## config.mk

```make
export PLATFORM = asap7
export DESIGN_NAME = mt_hazard_controller
export DESIGN_NICKNAME = d
export VERILOG_FILES = /design/src/rtl/mt_hazard_controller.sv
export SDC_FILE = /design/constraint.sdc
export NUM_CORES = 1
export LEC_CHECK = 0
export BUFFER_PORTS_ARGS = -buffer_cell BUFx2_ASAP7_75t_R
export CELL_PAD_IN_SITES_DETAIL_PLACEMENT = 0
export CELL_PAD_IN_SITES_GLOBAL_PLACEMENT = 1
export CORE_MARGIN = 2.5
export CORE_UTILIZATION = 43
export CORNER = BC
export CTS_CLUSTER_DIAMETER = 8
export CTS_CLUSTER_SIZE = 14
export DETAILED_ROUTE_END_ITERATION = 6
export PLACE_DENSITY = 0.82
export SLEW_MARGIN = 20
export SYNTH_ARGS = -nofsm -noshare
export SYNTH_HDL_FRONTEND = slang
export SYNTH_SLANG_ARGS = --single-unit
```

## constraint.sdc

```tcl
# times in ps, capacitances in fF
create_clock -name clk -period 490 [get_ports clk]
set_input_delay 122.5 -clock clk [delete_from_list [all_inputs] [get_ports clk]]
set_output_delay 122.5 -clock clk [all_outputs]
set_load 5 [all_outputs]
```

## src/rtl/mt_hazard_controller.sv

```systemverilog
// Hazard and coarse-grained thread-scheduling controller for the multithreaded 5-stage pipeline.
// Define MT_HAZARD_STATS_EN to add the switch_count / idle_cycles statistics outputs.
module mt_hazard_controller #(
  parameter int THREADS        = 2,
  parameter int TID_W          = 1,
  parameter int SWITCH_PENALTY = 2
) (
  input  logic             clk,
  input  logic             rst_n,
  input  logic             ic_miss,
  input  logic             load_use,
  input  logic             mispredict,
  input  logic [TID_W-1:0] mispredict_tid,
  input  logic             dc_miss,
  input  logic [TID_W-1:0] dc_miss_tid,
  input  logic             dc_fill,
  input  logic [TID_W-1:0] dc_fill_tid,
  output logic             if_stall,
  output logic             if_flush,
  output logic             i2d_stall,
  output logic             i2d_flush,
  output logic             d2e_stall,
  output logic             d2e_flush,
  output logic             e2m_stall,
  output logic             e2m_flush,
  output logic             m2w_stall,
  output logic             m2w_flush,
  output logic [TID_W-1:0] fetch_tid,
  output logic             thread_switch,
  output logic             all_blocked
`ifdef MT_HAZARD_STATS_EN
  ,
  output logic [31:0]      switch_count,
  output logic [31:0]      idle_cycles
`endif
);

  typedef enum logic [1:0] {RUN, SWITCH, IDLE} state_t;

  state_t             state;
  logic [THREADS-1:0] blocked;
  logic [3:0]         cnt;

  logic               miss_ok, fill_ok, miss_cur;
  logic [THREADS-1:0] miss_mask, fill_mask, blocked_nxt;
  logic               nxt_found;
  logic [TID_W-1:0]   nxt_tid, cand;

  always_comb begin
    miss_ok     = dc_miss && (int'(dc_miss_tid) < THREADS);
    fill_ok     = dc_fill && (int'(dc_fill_tid) < THREADS);
    miss_mask   = miss_ok ? (THREADS'(1) << dc_miss_tid) : '0;
    fill_mask   = fill_ok ? (THREADS'(1) << dc_fill_tid) : '0;
    // a miss and a fill for the same thread leave it blocked
    blocked_nxt = (blocked & ~fill_mask) | miss_mask;
    miss_cur    = miss_ok && (dc_miss_tid == fetch_tid);
    nxt_found   = 1'b0;
    nxt_tid     = fetch_tid;
    cand        = fetch_tid;
    for (int k = 1; k < THREADS; k++) begin
      cand = TID_W'((int'(fetch_tid) + k) % THREADS);
      if (!nxt_found && !blocked_nxt[cand]) begin
        nxt_found = 1'b1;
        nxt_tid   = cand;
      end
    end
  end

  always_comb begin
    if_stall      = 1'b0;
    if_flush      = 1'b0;
    i2d_stall     = 1'b0;
    i2d_flush     = 1'b0;
    d2e_stall     = 1'b0;
    d2e_flush     = 1'b0;
    e2m_stall     = 1'b0;
    e2m_flush     = 1'b0;
    m2w_stall     = 1'b0;
    m2w_flush     = 1'b0;
    thread_switch = 1'b0;
    all_blocked   = 1'b0;
    if (!rst_n) begin
      if_flush  = 1'b1;
      i2d_flush = 1'b1;
      d2e_flush = 1'b1;
      e2m_flush = 1'b1;
      m2w_flush = 1'b1;
    end else begin
      case (state)
        RUN: begin
          if (miss_cur) begin
            if_flush      = 1'b1;
            i2d_flush     = 1'b1;
            d2e_flush     = 1'b1;
            e2m_flush     = 1'b1;
            m2w_flush     = 1'b1;
            thread_switch = nxt_found;
          end else if (mispredict && (mispredict_tid == fetch_tid)) begin
            i2d_flush = 1'b1;
            d2e_flush = 1'b1;
          end else if (load_use) begin
            if_stall  = 1'b1;
            i2d_stall = 1'b1;
            d2e_flush = 1'b1;
          end else if (ic_miss) begin
            if_stall  = 1'b1;
            i2d_flush = 1'b1;
          end
        end
        SWITCH: begin
          if_stall  = 1'b1;
          i2d_flush = 1'b1;
        end
        IDLE: begin
          if_stall      = 1'b1;
          i2d_flush     = 1'b1;
          d2e_flush     = 1'b1;
          e2m_flush     = 1'b1;
          m2w_flush     = 1'b1;
          all_blocked   = 1'b1;
          thread_switch = fill_ok;
        end
        default: ;
      endcase
    end
  end

  always_ff @(posedge clk or negedge rst_n) begin
    if (!rst_n) begin
      state     <= RUN;
      blocked   <= '0;
      fetch_tid <= '0;
      cnt       <= '0;
    end else begin
      blocked <= blocked_nxt;
      case (state)
        RUN: begin
          if (miss_cur) begin
            if (nxt_found) begin
              fetch_tid <= nxt_tid;
              cnt       <= 4'(SWITCH_PENALTY);
              state     <= SWITCH;
            end else begin
              state <= IDLE;
            end
          end
        end
        SWITCH: begin
          cnt <= cnt - 4'd1;
          if (cnt <= 4'd1) state <= RUN;
        end
        IDLE: begin
          if (fill_ok) begin
            fetch_tid <= dc_fill_tid;
            cnt       <= 4'(SWITCH_PENALTY);
            state     <= SWITCH;
          end
        end
        default: state <= RUN;
      endcase
    end
  end

`ifdef MT_HAZARD_STATS_EN
  always_ff @(posedge clk or negedge rst_n) begin
    if (!rst_n) begin
      switch_count <= '0;
      idle_cycles  <= '0;
    end else begin
      if (thread_switch && (switch_count != '1)) switch_count <= switch_count + 32'd1;
      if ((state == IDLE) && (idle_cycles != '1)) idle_cycles <= idle_cycles + 32'd1;
    end
  end
`endif

endmodule

```

## asap7_excerpts/config.mk

```make
# Some lines of asap7/config.mk
# The design's config.mk overrides what is set with ?=.
export DONT_USE_CELLS          = *x1p*_ASAP7* *xp*_ASAP7*
export DONT_USE_CELLS          += SDF* ICG*
export MIN_ROUTING_LAYER       ?= M2
export MIN_CLK_ROUTING_LAYER   ?= M4
export MAX_ROUTING_LAYER       ?= M7
```

## asap7_excerpts/tech.lef

```lef
# Some lines of asap7/lef/asap7_tech_1x_201209.lef
LAYER M1
  TYPE ROUTING ;
  DIRECTION VERTICAL ;
  PITCH 0.036 ;
  WIDTH 0.018 ;
END M1
LAYER M2
  TYPE ROUTING ;
  DIRECTION HORIZONTAL ;
  WIDTH 0.018 ;
  PITCH 0.045 0.036 ;
END M2
LAYER M3
  TYPE ROUTING ;
  DIRECTION VERTICAL ;
  PITCH 0.036 ;
  WIDTH 0.018 ;
END M3
LAYER M4
  TYPE ROUTING ;
  DIRECTION HORIZONTAL ;
  PITCH 0.048 ;
  WIDTH 0.024 ;
END M4
LAYER M5
  TYPE ROUTING ;
  DIRECTION VERTICAL ;
  PITCH 0.048 ;
  WIDTH 0.024 ;
END M5
LAYER M6
  TYPE ROUTING ;
  DIRECTION HORIZONTAL ;
  PITCH 0.064 ;
  WIDTH 0.032 ;
END M6
LAYER M7
  TYPE ROUTING ;
  DIRECTION VERTICAL ;
  PITCH 0.064 ;
  WIDTH 0.032 ;
  TYPE ROUTING ;
  DIRECTION VERTICAL ;
END M7
# Some lines of asap7/lef/asap7sc7p5t_28_R_1x_220121a.lef
SITE asap7sc7p5t
  CLASS CORE ;
  SIZE 0.054 BY 0.270 ;
END asap7sc7p5t
```

## asap7_excerpts/setRC.tcl

```tcl
# Some lines of asap7/setRC.tcl
# kohm/um and fF/um, for estimates until the routed wires are extracted.
set_layer_rc -layer M2 -resistance 4.62311E-02 -capacitance 1.84542E-01
set_layer_rc -layer M3 -resistance 3.63251E-02 -capacitance 1.53955E-01
set_layer_rc -layer M4 -resistance 2.03083E-02 -capacitance 1.89434E-01
set_layer_rc -layer M5 -resistance 1.93005E-02 -capacitance 1.71593E-01
set_layer_rc -layer M6 -resistance 1.18619E-02 -capacitance 1.76146E-01
set_layer_rc -layer M7 -resistance 1.25311E-02 -capacitance 1.47030E-01
set_wire_rc -signal -resistance 3.23151E-02 -capacitance 1.73323E-01
set_wire_rc -clock -resistance 5.13971E-02 -capacitance 1.44549E-01
```

## asap7_excerpts/cells.lib

```liberty
/* An excerpt, not the whole library; the values are those that the flow read. Cells: for some kinds
   of gate, the type with the most instances after synthesis of run 1. It also covers part of the
   worst setup path after synthesis of run 1. Some of that path's arcs have their delay table, with
   only the index points near the path's slews and loads. Of an arc's conditions, only those that
   set its delay on the path are kept. Units and nominal conditions, the same in each file, are
   given once. Other cells, attributes and tables are omitted. */
/* asap7/lib/NLDM/asap7sc7p5t_AO_RVT_FF_nldm_211120.lib.gz */
library (asap7sc7p5t_AO_RVT_FF_nldm_211120) {
  delay_model : table_lookup;
  capacitive_load_unit (1,ff);
  leakage_power_unit : "1pW";
  time_unit : "1ps";
  voltage_unit : "1V";
  nom_temperature : 0;
  nom_voltage : 0.77;
  operating_conditions (PVT_0P77V_0C) {
    process : 1;
    temperature : 0;
    voltage : 0.77;
  }
  lu_table_template (delay_template_7x7_x1) {
    variable_1 : input_net_transition;
    variable_2 : total_output_net_capacitance;
  }
  cell (AO21x1_ASAP7_75t_R) {
    area : 0.08748;
    pin (Y) {
      direction : output;
      function : "(A1 * A2) + (B)";
      timing () {
        related_pin : "B";
        timing_sense : positive_unate;
        timing_type : combinational;
        when : "(!A1 * A2)";
        cell_fall (delay_template_7x7_x1) {
          index_1 ("20, 40");
          index_2 ("2.88, 5.76");
          values ( \
            "24.1997, 31.1317", \
            "27.5874, 34.5734" \
          );
        }
      }
    }
    pin (A1) {
      direction : input;
      capacitance : 0.620008;
    }
    pin (A2) {
      direction : input;
      capacitance : 0.634173;
    }
    pin (B) {
      direction : input;
      capacitance : 0.634463;
    }
  }
}
/* asap7/lib/NLDM/asap7sc7p5t_INVBUF_RVT_FF_nldm_220122.lib.gz */
library (asap7sc7p5t_INVBUF_RVT_FF_nldm_211120) {
  cell (BUFx2_ASAP7_75t_R) {
    area : 0.0729;
    leakage_power () {
      value : 86.9786;
    }
    pin (Y) {
      direction : output;
      function : "A";
    }
    pin (A) {
      direction : input;
      capacitance : 0.577042;
    }
  }
  cell (INVx1_ASAP7_75t_R) {
    area : 0.04374;
    leakage_power () {
      value : 32.6162;
    }
    pin (Y) {
      direction : output;
      function : "!A";
    }
    pin (A) {
      direction : input;
      capacitance : 0.683716;
    }
  }
}
/* asap7/lib/NLDM/asap7sc7p5t_SIMPLE_RVT_FF_nldm_211120.lib.gz */
library (asap7sc7p5t_SIMPLE_RVT_FF_nldm_250407) {
  lu_table_template (delay_template_7x7) {
    variable_1 : input_net_transition;
    variable_2 : total_output_net_capacitance;
  }
  cell (AND3x1_ASAP7_75t_R) {
    area : 0.08748;
    cell_leakage_power : 64.4823;
    leakage_power () {
      value : 64.4823;
    }
    pin (Y) {
      direction : output;
      function : "(A * B * C)";
      timing () {
        related_pin : "C";
        timing_sense : positive_unate;
        timing_type : combinational;
        cell_fall (delay_template_7x7) {
          index_1 ("10, 20, 40");
          index_2 ("2.88, 5.76");
          values ( \
            "18.5917, 25.3606", \
            "21.5274, 28.2997", \
            "25.6933, 32.5355" \
          );
        }
      }
    }
    pin (A) {
      direction : input;
      capacitance : 0.653322;
    }
    pin (B) {
      direction : input;
      capacitance : 0.612447;
    }
    pin (C) {
      direction : input;
      capacitance : 0.645417;
    }
  }
  cell (OR3x1_ASAP7_75t_R) {
    area : 0.08748;
    pin (Y) {
      direction : output;
      function : "(A) + (B) + (C)";
      timing () {
        related_pin : "C";
        timing_sense : positive_unate;
        timing_type : combinational;
        cell_fall (delay_template_7x7) {
          index_1 ("5, 10, 20, 40");
          index_2 ("5.76, 11.52");
          values ( \
            "33.9556, 47.627", \
            "34.8433, 48.5186", \
            "36.5426, 50.231", \
            "39.4055, 53.1461" \
          );
        }
      }
    }
    pin (A) {
      direction : input;
      capacitance : 0.653695;
    }
    pin (B) {
      direction : input;
      capacitance : 0.613187;
    }
    pin (C) {
      direction : input;
      capacitance : 0.646268;
    }
  }
  cell (XOR2x2_ASAP7_75t_R) {
    area : 0.16038;
    pin (Y) {
      direction : output;
      function : "(A * !B) + (!A * B)";
      timing () {
        related_pin : "B";
        timing_sense : negative_unate;
        timing_type : combinational;
        when : "A";
        cell_fall (delay_template_7x7) {
          index_1 ("5, 10");
          index_2 ("1.44, 2.88");
          values ( \
            "19.3111, 21.4655", \
            "20.2357, 22.3915" \
          );
        }
      }
    }
    pin (A) {
      direction : input;
      capacitance : 0.995826;
    }
    pin (B) {
      direction : input;
      capacitance : 1.08174;
    }
  }
}
/* asap7/lib/NLDM/asap7sc7p5t_SEQ_RVT_FF_nldm_220123.lib */
library (asap7sc7p5t_SEQ_RVT_FF_nldm_220123) {
  cell (DFFASRHQNx1_ASAP7_75t_R) {
    area : 0.37908;
    leakage_power () {
      value : 190.671;
    }
    pin (QN) {
      direction : output;
      function : "IQN";
    }
    pin (CLK) {
      direction : input;
      capacitance : 0.503152;
    }
    pin (D) {
      direction : input;
      capacitance : 0.623429;
    }
    pin (RESETN) {
      direction : input;
      capacitance : 0.802909;
    }
    pin (SETN) {
      direction : input;
      capacitance : 1.16446;
    }
    ff (IQN,IQNN) {
      clear : "!SETN";
      clocked_on : "CLK";
      next_state : "!D";
      preset : "!RESETN";
    }
  }
}
```

# Word-level counts from Yosys, hierarchy flattened
# Index checks and enable logic that the tools add are counted.
[op_classes]
bitwise = 3
shift = 2
order_cmp = 2
n_eq_ne = 8
reduce_logical = 9
n_mux = 48
add_sub_neg = 2
[ops]
columns = ["cell", "n"]
rows = [
  ["1-bit 2-to-1 mux", 31],
  ["2-bit 2-to-1 mux", 6],
  ["4-bit 2-to-1 mux", 3],
  ["1-bit one-hot mux with 2 select lines", 6],
  ["4-bit one-hot mux with 3 select lines", 1],
  ["2-bit inequality test (second input constant)", 4],
  ["4-bit AND reduction", 2],
  ["2-bit one-hot mux with 3 select lines", 1],
  ["4-bit by 1-bit <= comparator with 1-bit output (second input constant)", 1],
  ["1-bit by 1-bit << shifter with 2-bit output (first input constant)", 2],
  ["4-bit by 1-bit subtractor with 4-bit output (second input constant)", 1],
  ["3-bit AND reduction", 1],
  ["3-bit nonzero test", 1],
  ["2-bit bitwise AND", 1],
  ["1-bit == test", 2],
  ["2-bit by 1-bit == test with 1-bit output (second input constant)", 1],
  ["2-bit == test (second input constant)", 1],
  ["1-bit logical AND", 2],
  ["2-bit zero test", 1],
  ["1-bit by 2-bit < comparator with 1-bit output (second input constant)", 1],
  ["2-bit NOT", 1],
  ["2-bit bitwise OR", 1],
  ["2-bit nonzero test", 1],
  ["2-bit OR reduction", 1],
  ["1-bit adder (second input constant)", 1],
]
[totals]
output_inout_bits = 13
in_bits = 10
regBits = 9
word_cells = 78

# Longest topological paths before layout
# Gate-level depths: netlist of run 1.
[depth]
depth_word = 11
depth_mapped = 7

# Least setup slack after synthesis of run 1
# No wires, ideal clock.
[synth_timing]
path_kind = "input-to-output"
start = "in dc_miss_tid"
end = "out d2e_flush"
slack_ps = 138.4
arrival_time_ps = 229.1
cell_stages = 4
t_required_ps = 367.5
path_buffers = 0
cell_sequence = "XOR2x2 > AND3x1 > OR3x1 > AO21x1"
[synth_between]
elab_chain_cells = 5
[synth_lines]
columns = ["element", "line_no", "source"]
rows = [
  ["start: declaration", "15", "input logic [TID_W-1:0] dc_miss_tid,"],
  ["1-bit == test", "56", "miss_cur = miss_ok && (dc_miss_tid == fetch_tid);"],
  ["1-bit logical AND", "56", ""],
  ["1-bit 2-to-1 mux", "91", "if (miss_cur) begin"],
  ["1-bit one-hot mux with 2 select lines", "89", "case (state)"],
  ["1-bit 2-to-1 mux", "82", "if (!rst_n) begin"],
  ["end: declaration", "23", "output logic d2e_flush,"],
]
# No other way between the ends.

# Final worst setup path of run 1
[layout_timing]
start = "in dc_miss_tid"
end = "out i2d_flush"
[layout_between]
elab_chain_cells = 5
[layout_lines]
columns = ["element", "line_no", "source"]
rows = [
  ["1-bit == test", "56", ""],
  ["1-bit logical AND", "56", ""],
  ["1-bit 2-to-1 mux", "91", ""],
  ["1-bit one-hot mux with 2 select lines", "89", ""],
  ["1-bit 2-to-1 mux", "82", ""],
  ["end: declaration", "21", "output logic i2d_flush,"],
]
# No other way between the ends.

# The excerpt's cells in the synthesized netlist of run 1
[synth_cells_by_type]
columns = ["lib_cell", "n", "total_area_um2"]
rows = [
  ["INVx1", 12, 0.525],
  ["DFFASRHQNx1", 9, 3.412],
  ["AND3x1", 7, 0.612],
  ["BUFx2", 6, 0.437],
  ["AO21x1", 5, 0.437],
  ["XOR2x2", 3, 0.481],
  ["OR3x1", 1, 0.087],
  ["types not in the excerpt (21)", 39, 4.607],
  ["total", 82, 10.600],
]

# Worst setup path after synthesis of run 1, arc by arc
# No wires, ideal clock.
[synth_path_start]
path_kind = "input-to-output"
input_arrival_ps = 122.5
[synth_path_arcs]
columns = ["lib_cell", "pins", "edges", "in_slew_ps", "output_load_fF", "arc_delay_ps", "t_out_ps"]
rows = [
  ["XOR2x2", "B->Y", "rise->fall", 0.0, 1.87, 19.0, 141.5],
  ["AND3x1", "C->Y", "fall->fall", 10.3, 2.92, 18.8, 160.3],
  ["OR3x1", "C->Y", "fall->fall", 16.4, 6.21, 37.0, 197.3],
  ["AO21x1", "B->Y", "fall->fall", 34.5, 5.00, 31.8, 229.1],
]
[synth_capture]
arrival_time_ps = 229.1
t_required_ps = 367.5
slack_ps = 138.4

==> results of run 1 <==
-- critical path, cell delays in order --
cell     delay (ps)
BUFx2            14
INVx1            11
AO221x1          24
NAND2x1          12
OA211x2          30
OAI21x1           9
BUFx2            21
-- path summary, 6_finish.rpt --
path,start,endpoint,slack (ps),cells after the start
worst min-delay path,cnt[1],cnt[1],50,1
min in group asynchronous,rst_n,blocked[1],95,1
worst max-delay path,dc_miss_tid,i2d_flush,122,7
worst min register to register,cnt[1],cnt[1],50,1
worst max register to register,fetch_tid,cnt[2],309,5
max in group asynchronous,rst_n,cnt[1],384,1
-- cell type report --
class | instances | area [sq um] | share of cell area [%]
Tie cell | 12 | 0.525 | 4.04
Multi-Input combinational cell | 50 | 5.79 | 44.6
Timing Repair Buffer | 19 | 1.39 | 10.7
Tap cell | 34 | 0.991 | 7.64
Clock buffer | 4 | 0.292 | 2.25
Inverter | 13 | 0.583 | 4.49
Sequential cell | 9 | 3.41 | 26.3
-- flip-flops by register name, indices dropped and copies added, names as in the netlist --
name,flops
cnt,4
fetch_tid,1
blocked,2
state,2
-- per-stage QoR --
step | instance area, sq um | total power [mW]
global route | 13.0 | 0.207
floorplan | 11.0 | 0.162
finish | 13.0 | 0.199
detailed placement | 12.7 | 0.180
CTS | 13.0 | 0.200
global placement | 12.7 | 0.179
-- routing by layer --
layer  GRT usage [%]  vias to the layer above  wire length (microns)
M1                 -                      320                      -
M2              5.31                      441                     80
M3              5.26                       43                    105
M4              2.56                       13                     33
M5              1.52                        0                     13
M6                 0                        0                      0
M7                 0                        -                      0
-- cells in the mapped netlist --
| master | number | share of area [%] |
|---|---|---|
| TIELOx1 | 1 | 0.41 |
| NOR2x1 | 3 | 2.5 |
| AO211x2 | 1 | 2.2 |
| AOI21x1 | 3 | 3.3 |
| AND4x1 | 3 | 2.9 |
| BUFx6f | 2 | 2.8 |
| AND3x1 | 7 | 5.8 |
| OA211x2 | 1 | 1.1 |
| OR2x2 | 1 | 0.83 |
| TIEHIx1 | 1 | 0.41 |
| AO221x2 | 3 | 4.5 |
| DFFASRHQNx1 | 9 | 32 |
| OR3x1 | 1 | 0.83 |
| AOI22x1 | 2 | 2.8 |
| OAI22x1 | 1 | 1.4 |
| AO21x1 | 5 | 4.1 |
| AOI211x1 | 2 | 3.3 |
| AND2x2 | 2 | 1.7 |
| INVx2 | 1 | 0.55 |
| INVx1 | 12 | 5.0 |
| AND4x2 | 1 | 1.1 |
| BUFx2 | 6 | 4.1 |
| OA22x2 | 1 | 1.4 |
| XOR2x2 | 3 | 4.5 |
| OA21x2 | 2 | 1.9 |
| OAI21x1 | 3 | 3.3 |
| AO221x1 | 2 | 2.8 |
| NAND2x1 | 3 | 2.5 |
-- placed cells by master (no fill, tap or decap), types with 3 or more instances in the layout --
cell type,n
INVx1,12
DFFASRHQNx1,9
AO221x2,3
AND4x1,3
NAND2x1,3
TIELOx1,3
AND3x1,7
NOR2x1,3
AO21x1,5
OAI21x1,3
XOR2x2,3
BUFx2,23
AOI21x1,3
TIEHIx1,9
-- logic make-up after synthesis --
kind of cell           count (synthesis)
AO/OA/AOI/OAI                         26
XOR/XNOR                               3
buffers and inverters                 21
flip-flops                             9
other                                  2
AND/OR/NAND/NOR                       21
-- power breakdown --
part           total (mW)  leakage (nW)  switching, mW  internal, mW
combinational       0.120          4.69         0.0640        0.0556
sequential         0.0588          1.03         0.0185        0.0403
clock              0.0204         0.174        0.00957        0.0108
==> metrics.txt, run 1 <==
GRT Resource Usage Total about 3%; global-route wire length before repair between 300 and 400 microns; Fill cells 137; crit-path max FO 4; max cap viols 0; Pleak approximately 5.9 nW; pwr/cell area 15300 nW/um^2; clock tree sinks 9; Clock Latency Late Sink 28 ps; Tcrit/Tclk final 75.2%; die area 99.3 sq um; initial core utilization between 40 and 50%; WP data arrival roughly 250 ps; largest net degree at the start of global routing 14; syn_area_per_cell 0.129 sq um; cts hold-fix bufs 0; synthesized cell area 10.6 sq um; Yosys reg bits 9; CTS-repair resized insts 0; Final Hold Viols 0; via count approximately 820; Adder-Cell Fraction of Synth Area 0%; Final Slew Violations 0; Chip Width 9.96 microns; CTS root buffer BUFx2; dpl cells 137; H-tree levels 1; Routed WL 233 microns; # setup viols final 0; antenna viol nets, final 0; post-synthesis compound-gate area fraction 32.0%; Finished Layout Cells 141; Max IR drop VDD 0.00467 V; largest family of logic cells by synthesized area compound AO/OA/AOI/OAI gates; Worst Tran Pin Value 57.1 ps; Syn. warnings 1; Post-Syn Instances 82; xor and xnor area share after synthesis around 4.5%; FP Rows 17; die height 9.96 microns; I/O Buffers 19; Rel. slew slack 82.2%; sequential element share of the synthesized area 32.2%; Synth cell types 28; Fmax 2.71 GHz; dpl ws 121 ps; area of the core between 20 and 25 sq um; total CTS buffers 3; Inserted Diodes 0; DRT Pass-1 Iters 2; Hold Crit Class register to register; Via-to-Cell Ratio approximately 5.8; Post-CTS Setup Bufs 0; Post-Route Setup TNS 0 ps; final worst setup slack 122 ps; initial DRC count 26; Clk pin slew, worst setup/hold paths 13 ps; clock buffer depth 2; hold slack 49.7 ps; required time of the critical path 368 ps; # IOs 23; GPL Wtd Cong 0.497; post-synthesis simple-gate area fraction 18.0%; Fin Clk Skew 1.75 ps; fin nets 118; Critical Path End Type output port; status completed; RSZ-0062 raised after global routing false; CTS tree done; Area Overhead vs Synth 22.4%; DR WL/cell 1.65 microns; DP HPWL 199 microns; post-layout util 57.5%; post-route minimum period roughly 370 ps; CP Class input port to output port; ratio of cells with drive above 1 in the final layout 36.4%; vias in the first global route 768; CP Launch Type input port; # DRC 0; GR Overflow Total 0
No activity file was read; power rests on OpenSTA's default activity.
==> inputs of run 2 (changes only) <==
--- a/config.mk
+++ b/config.mk
@@ -5,16 +5,17 @@
 export SDC_FILE = /design/constraint.sdc
 export NUM_CORES = 1
 export LEC_CHECK = 0
+export ABC_AREA = 1
 export BUFFER_PORTS_ARGS = -buffer_cell BUFx2_ASAP7_75t_R
 export CELL_PAD_IN_SITES_DETAIL_PLACEMENT = 0
 export CELL_PAD_IN_SITES_GLOBAL_PLACEMENT = 1
 export CORE_MARGIN = 2.5
-export CORE_UTILIZATION = 43
+export CORE_UTILIZATION = 37
 export CORNER = BC
 export CTS_CLUSTER_DIAMETER = 8
 export CTS_CLUSTER_SIZE = 14
 export DETAILED_ROUTE_END_ITERATION = 6
-export PLACE_DENSITY = 0.82
+export PLACE_DENSITY = 0.74
 export SLEW_MARGIN = 20
 export SYNTH_ARGS = -nofsm -noshare
 export SYNTH_HDL_FRONTEND = slang
==> constraint.sdc (replaced) <==
# times in ps, capacitances in fF
create_clock -name clk -period 320 [get_ports clk]
set_input_delay 80 -clock clk [delete_from_list [all_inputs] [get_ports clk]]
set_output_delay 80 -clock clk [all_outputs]
set_load 5 [all_outputs]
==> run 2 against run 1 <==
  * Combinational power increased by 120%
  * Largest power group unchanged
  * Sequential share of layout area decreased by 4.5 points
  * Worst setup slack got worse by 92 ps
  * Clock power increased by 140%
==> metrics.txt, run 2 <==
I/O Buffers 19; most common cell after layout, fill and taps aside BUFx2; CP Class register to output port; top_reg_cell synth DFFASRHQNx1; most common library cells after synthesis 19 x INVx1, 17 x OAI21x1, 12 x NAND2x1, 9 x AOI21x1, 9 x DFFASRHQNx1; Via-to-Cell Ratio 5.25; die area 118 sq um; total CTS buffers 3; Inserted Diodes 0; Post-Syn Instances 111; GPL Wtd Cong 0.459; DRT Pass-1 Iters 2; Area after DPL 15.2 sq um; clock buffer depth 2; Final Slew Violations 0; area of the core 31.2 sq um; top post-synthesis cells by area DFFASRHQNx1 27%, OAI21x1 16%, AOI21x1 8.2%, NAND2x1 8.2%, INVx1 6.5%; top cell type by total area after synthesis DFFASRHQNx1; Syn. warnings 1; via count 934; status completed; Routed WL 254 microns; Synth top area share 26.8%; Rel. slew slack 78.9%; H-tree levels 1; FP Rows 20; Critical Path End Type output port; syn_area_per_cell 0.115 sq um; R2R Path End fetch_tid; most frequent cells in the layout 22 x BUFx2, 19 x INVx1, 17 x OAI21x1, 12 x NAND2x1; cts hold-fix bufs 0; ratio of cells with drive above 1 in the final layout between 30% and 40%; max reg flops 4; sequential element share of the synthesized area 26.8%; CTS tree done; Async S/R FF share, synth 100%; RSZ-0062 raised after global routing false; Area Overhead vs Synth 22.9%; Worst Tran Pin Value 67.5 ps; dpl cells ~170; Hold Crit Class register to register; Clock Latency Late Sink just under 30 ps; Max IR drop VDD about 0.01 V; crit path to m2w_flush; max cap viols 0; Critical Path Source fetch_tid; RR Startpoint fetch_tid; synthesized cell area roughly 13 sq um; final worst setup slack 29.1 ps; GR Overflow Total 0; WP data arrival 211 ps; fin nets 149; vias in the first global route 901; # setup viols final 0; initial DRC count 18; Yosys reg bits 9; Finished Layout Cells 178; Final Hold Viols 0; Clk pin slew, worst setup/hold paths 13 ps; # DRC 0; Fmax between 3 and 4 GHz; design area 15.7 sq um; CTS-repair resized insts 0; Fin Clk Skew approximately 2.2 ps; CP Launch Type register; most frequent cell after synthesis INVx1; Pleak 8.00 nW; clock tree sinks 9; antenna viol nets, final 0; R2R setup slack 143 ps; # IOs 23; DP HPWL 229 microns; required time of the critical path 240 ps; Chip Width 10.9 microns; dpl ws 34.0 ps; largest net degree at the start of global routing 16; initial core utilization between 40% and 50%; biggest regs cnt: 4 flops, blocked: 2 flops, state: 2 flops; Post-Route Setup TNS 0 ps; Tcrit/Tclk final approximately nine tenths; Reg2Reg Depth 7; pwr/cell area 25800 nW/um^2; Most flops, register cnt; crit-path max FO 6; die height 10.9 microns; global-route wire length before repair ~410 microns; GRT Resource Usage Total 2.64%; post-route minimum period just under 300 ps; CTS root buffer BUFx2; Post-CTS Setup Bufs 0; Synth cell types 25; DR WL/cell about 1.4 microns
[run 2: changes by cell type in the layout (fill, tap and decap cells not counted), moves of 3 or more]
cell | before | now
AND4x1 | 3 | 0
INVx2 | 1 | 5
OAI21x1 | 3 | 17
NAND2x1 | 3 | 12
AO221x2 | 3 | 0
AOI21x1 | 3 | 9
INVx1 | 12 | 19
[run 2: worst min-delay path by stage]
stage,start,end,slack [ps],cells after the start
2_1_floorplan,cnt[1],cnt[1],45,1
3_3_place_gp,cnt[1],cnt[1],47,1
3_5_place_dp,cnt[1],cnt[1],48,1
4_1_cts,cnt[1],cnt[1],48,1
5_1_grt,cnt[1],cnt[1],50,1
6_report,blocked[1],blocked[1],48,3
[run 2: critical path, cell delays in order (launching register included)]
cell         delay, ps
DFFASRHQNx1         68
AOI21x1             26
INVx2               12
NAND2x2             11
INVx2                5
AO21x2              20
NOR2x2              11
INVx2                6
BUFx2               19
[run 2: logic make-up (layout without fill, tap and decap cells)]
kind of cell / count (synthesis) / in the layout / synth area share (%)
other: 2 / 12 / 0.686
AOI/OAI and AO/OA: 34 / 34 / 29.7
and+or+nand+nor: 34 / 34 / 27.9
xor gates and xnor gates: 1 / 1 / 1.26
DFF: 9 / 9 / 26.8
buffers and inverters: 31 / 48 / 13.6
[run 2: layout make-up]
class / instances / area (sq um)
tie: 12 / 0.525
fill: 182 / 15.5
sequential: 9 / 3.41
clock buffer: 4 / 0.452
multi-input combinational: 69 / 7.51
tap: 40 / 1.17
inverter: 25 / 1.21
timing repair buffer: 19 / 1.39
[run 2: layer usage]
metal | track usage (%) | up-vias | wire [microns]
M7 | 0 | - | 0
M6 | 0 | 0 | 0
M5 | 1.22 | 0 | 15
M4 | 1.36 | 15 | 21
M3 | 4.92 | 44 | 117
M2 | 5.44 | 490 | 100
M1 | - | 385 | -
[run 2: report_power, final]
| group | switching (mW) | internal (mW) |
|---|---|---|
| sequential | 0.0267 | 0.0615 |
| clock | 0.0164 | 0.0334 |
| combinational | 0.168 | 0.0978 |
[run 2: through the flow]
step	util (%)	total power [mW]	hold WS [ps]
floorplan	-	0.328	45.1
global placement	48.7	0.357	47.5
detailed placement	48.7	0.359	47.6
CTS	50.2	0.409	47.7
global route	50.2	0.422	49.7
finish	50.2	0.404	47.7
==> inputs of run 3 (changes only) <==
--- a/config.mk
+++ b/config.mk
@@ -16,6 +16,7 @@
 export CTS_CLUSTER_SIZE = 14
 export DETAILED_ROUTE_END_ITERATION = 6
 export PLACE_DENSITY = 0.74
+export SETUP_SLACK_MARGIN = 30.0
 export SLEW_MARGIN = 20
 export SYNTH_ARGS = -nofsm -noshare
 export SYNTH_HDL_FRONTEND = slang
==> run 3 against run 2 <==
  * Sequential power fell by 12%
  * Count of clock-buffer cells in the layout did not move
  * Flip-flop and latch count did not move
  * First-iteration DRC count fell by 17%
  * Cell area rose by 2.6%
  * Combinational power rose by 11%
  * Routed wire length rose by 2.0%
  * Worst setup slack improved by 7.5 ps
  * Die area did not move
  * Critical path type is now input port to output port
  * Critical endpoint is now thread_switch
==> metrics.txt, run 3 (synthesis gave the netlist of run 2 again) <==
status completed; # IOs 23; GRT Resource Usage Total 2.66%; GPL Wtd Cong 0.459; Worst Tran Pin Value 50.8 ps; Fin Clk Skew 2.18 ps; GR Overflow Total 0; Clk pin slew, worst setup/hold paths 13 ps; global-route wire length before repair 414 microns; # setup viols final 0; area of the core 31.2 sq um; fin nets 153; Via-to-Cell Ratio 5.24; post-route minimum period 283 ps; RSZ-0062 raised after global routing false; CTS root buffer BUFx2; pwr/cell area ~26000 nW/um^2; Hold Crit Depth 3; Pleak 8.38 nW; CP Launch Type input port; Routed WL 259 microns; Chip Width 10.9 microns; initial DRC count 15; Post-Route Setup TNS 0 ps; die area approximately 120 sq um; WP data arrival 203 ps; clock buffer depth 2; required time of the critical path about 240 ps; Inserted Diodes 0; ratio of cells with drive above 1 in the final layout 33.1%; Fmax roughly 3.5 GHz; Post-CTS Setup Bufs 1; crit-path max FO 4; Final Hold Viols 0; Hold Crit Class register to register; clock network power share a little under an eighth; total CTS buffers 3; Net Switching about 0.22 mW; initial core utilization 40.8%; final worst setup slack 36.6 ps; most frequent cells in the layout 22 x BUFx2, 19 x INVx1, 17 x OAI21x1, 12 x NAND2x1; DRT Pass-1 Iters 2; DR WL/cell about 1.4 microns; Reg2Reg Depth 6; Tcrit/Tclk final about nine tenths; Area Overhead vs Synth 26.1%; Max IR drop VDD 0.00997 V; Comb pwr share 69.8%; hold slack 47.8 ps; Sw Ratio just over 50%; Clock Latency Late Sink 30 ps; die height about 11 microns; Critical Path End Type output port; I/O Buffers 19; largest net degree at the start of global routing 16; CTS tree done; Rel. slew slack 84.1%; dpl ws 34.0 ps; max reg flops 4; FP Rows 20; H-tree levels 1; antenna viol nets, final 0; max cap viols 0; M3 usage 5.02%; vias in the first global route 908; CP Class input port to output port; Internal approximately 0.21 mW; most common cell after layout, fill and taps aside BUFx2; M4 Usage GRT 1.36%; GRT busiest layer M2; cts hold-fix bufs 0; clock tree sinks 9; Most flops, register cnt; Sequential Power Share 18.4%; GR Util M2 5.44%; Final Slew Violations 0; CTS-repair resized insts 0; # DRC 0; biggest regs cnt: 4 flops, blocked: 2 flops, state: 2 flops; via count 954; DP HPWL 229 microns
[run 3: critical path, stage by stage]
cell and delay (ps):
BUFx2 15, INVx1 12, NOR2x1 12, INVx1 14, AOI21x1 11, OAI21x1 17
AND3x1 21, BUFx2 19
[run 3: layout make-up]
type | instances | area [sq um]
Timing Repair Buffer | 23 | 1.79
Multi-Input combinational cell | 69 | 7.51
Tap cell | 40 | 1.17
Inverter | 25 | 1.21
Fill cell | 183 | 15.1
Sequential cell | 9 | 3.41
Clock buffer | 4 | 0.452
Tie cell | 12 | 0.525
[run 3: power groups by stage]
stage / Sequential (mW) / Combinational, mW / Clock, mW
6_report: 0.0773 / 0.294 / 0.0499
5_1_grt: 0.0784 / 0.309 / 0.0520
4_1_cts: 0.0811 / 0.283 / 0.0507
3_5_place_dp: 0.0896 / 0.270 / 0
3_3_place_gp: 0.0892 / 0.268 / 0
2_1_floorplan: 0.0744 / 0.253 / 0
[run 3: worst paths after layout]
kind | startpoint | endpoint | slack [ps]
setup reg to reg | state[1] | cnt[3] | 152
setup / recovery | dc_miss | thread_switch | 37
hold reg to reg | blocked[1] | blocked[1] | 48
hold / removal | blocked[1] | blocked[1] | 48
max in group asynchronous | rst_n | state[1] | 255
min in group asynchronous | rst_n | cnt[0] | 53
[run 3: metal layers]
metal	share of wire, %	routed length (microns)	vias to the layer above
M7	0	0	-
M6	0	0	0
M5	5.8	15	0
M4	7.3	19	15
M3	47	121	44
M2	40	103	502
M1	-	-	393
[run 3: stage by stage]
| stage | cells | util [%] | area [sq um] | total power, mW |
|---|---|---|---|---|
| 2_1_floorplan | 121 | - | 13.2 | 0.328 |
| 3_3_place_gp | 174 | 48.7 | 15.2 | 0.357 |
| 3_5_place_dp | 174 | 48.7 | 15.2 | 0.359 |
| 4_1_cts | 179 | 50.7 | 15.8 | 0.415 |
| 5_1_grt | 182 | 51.5 | 16.1 | 0.439 |
| 6_report | 182 | 51.5 | 16.1 | 0.421 |
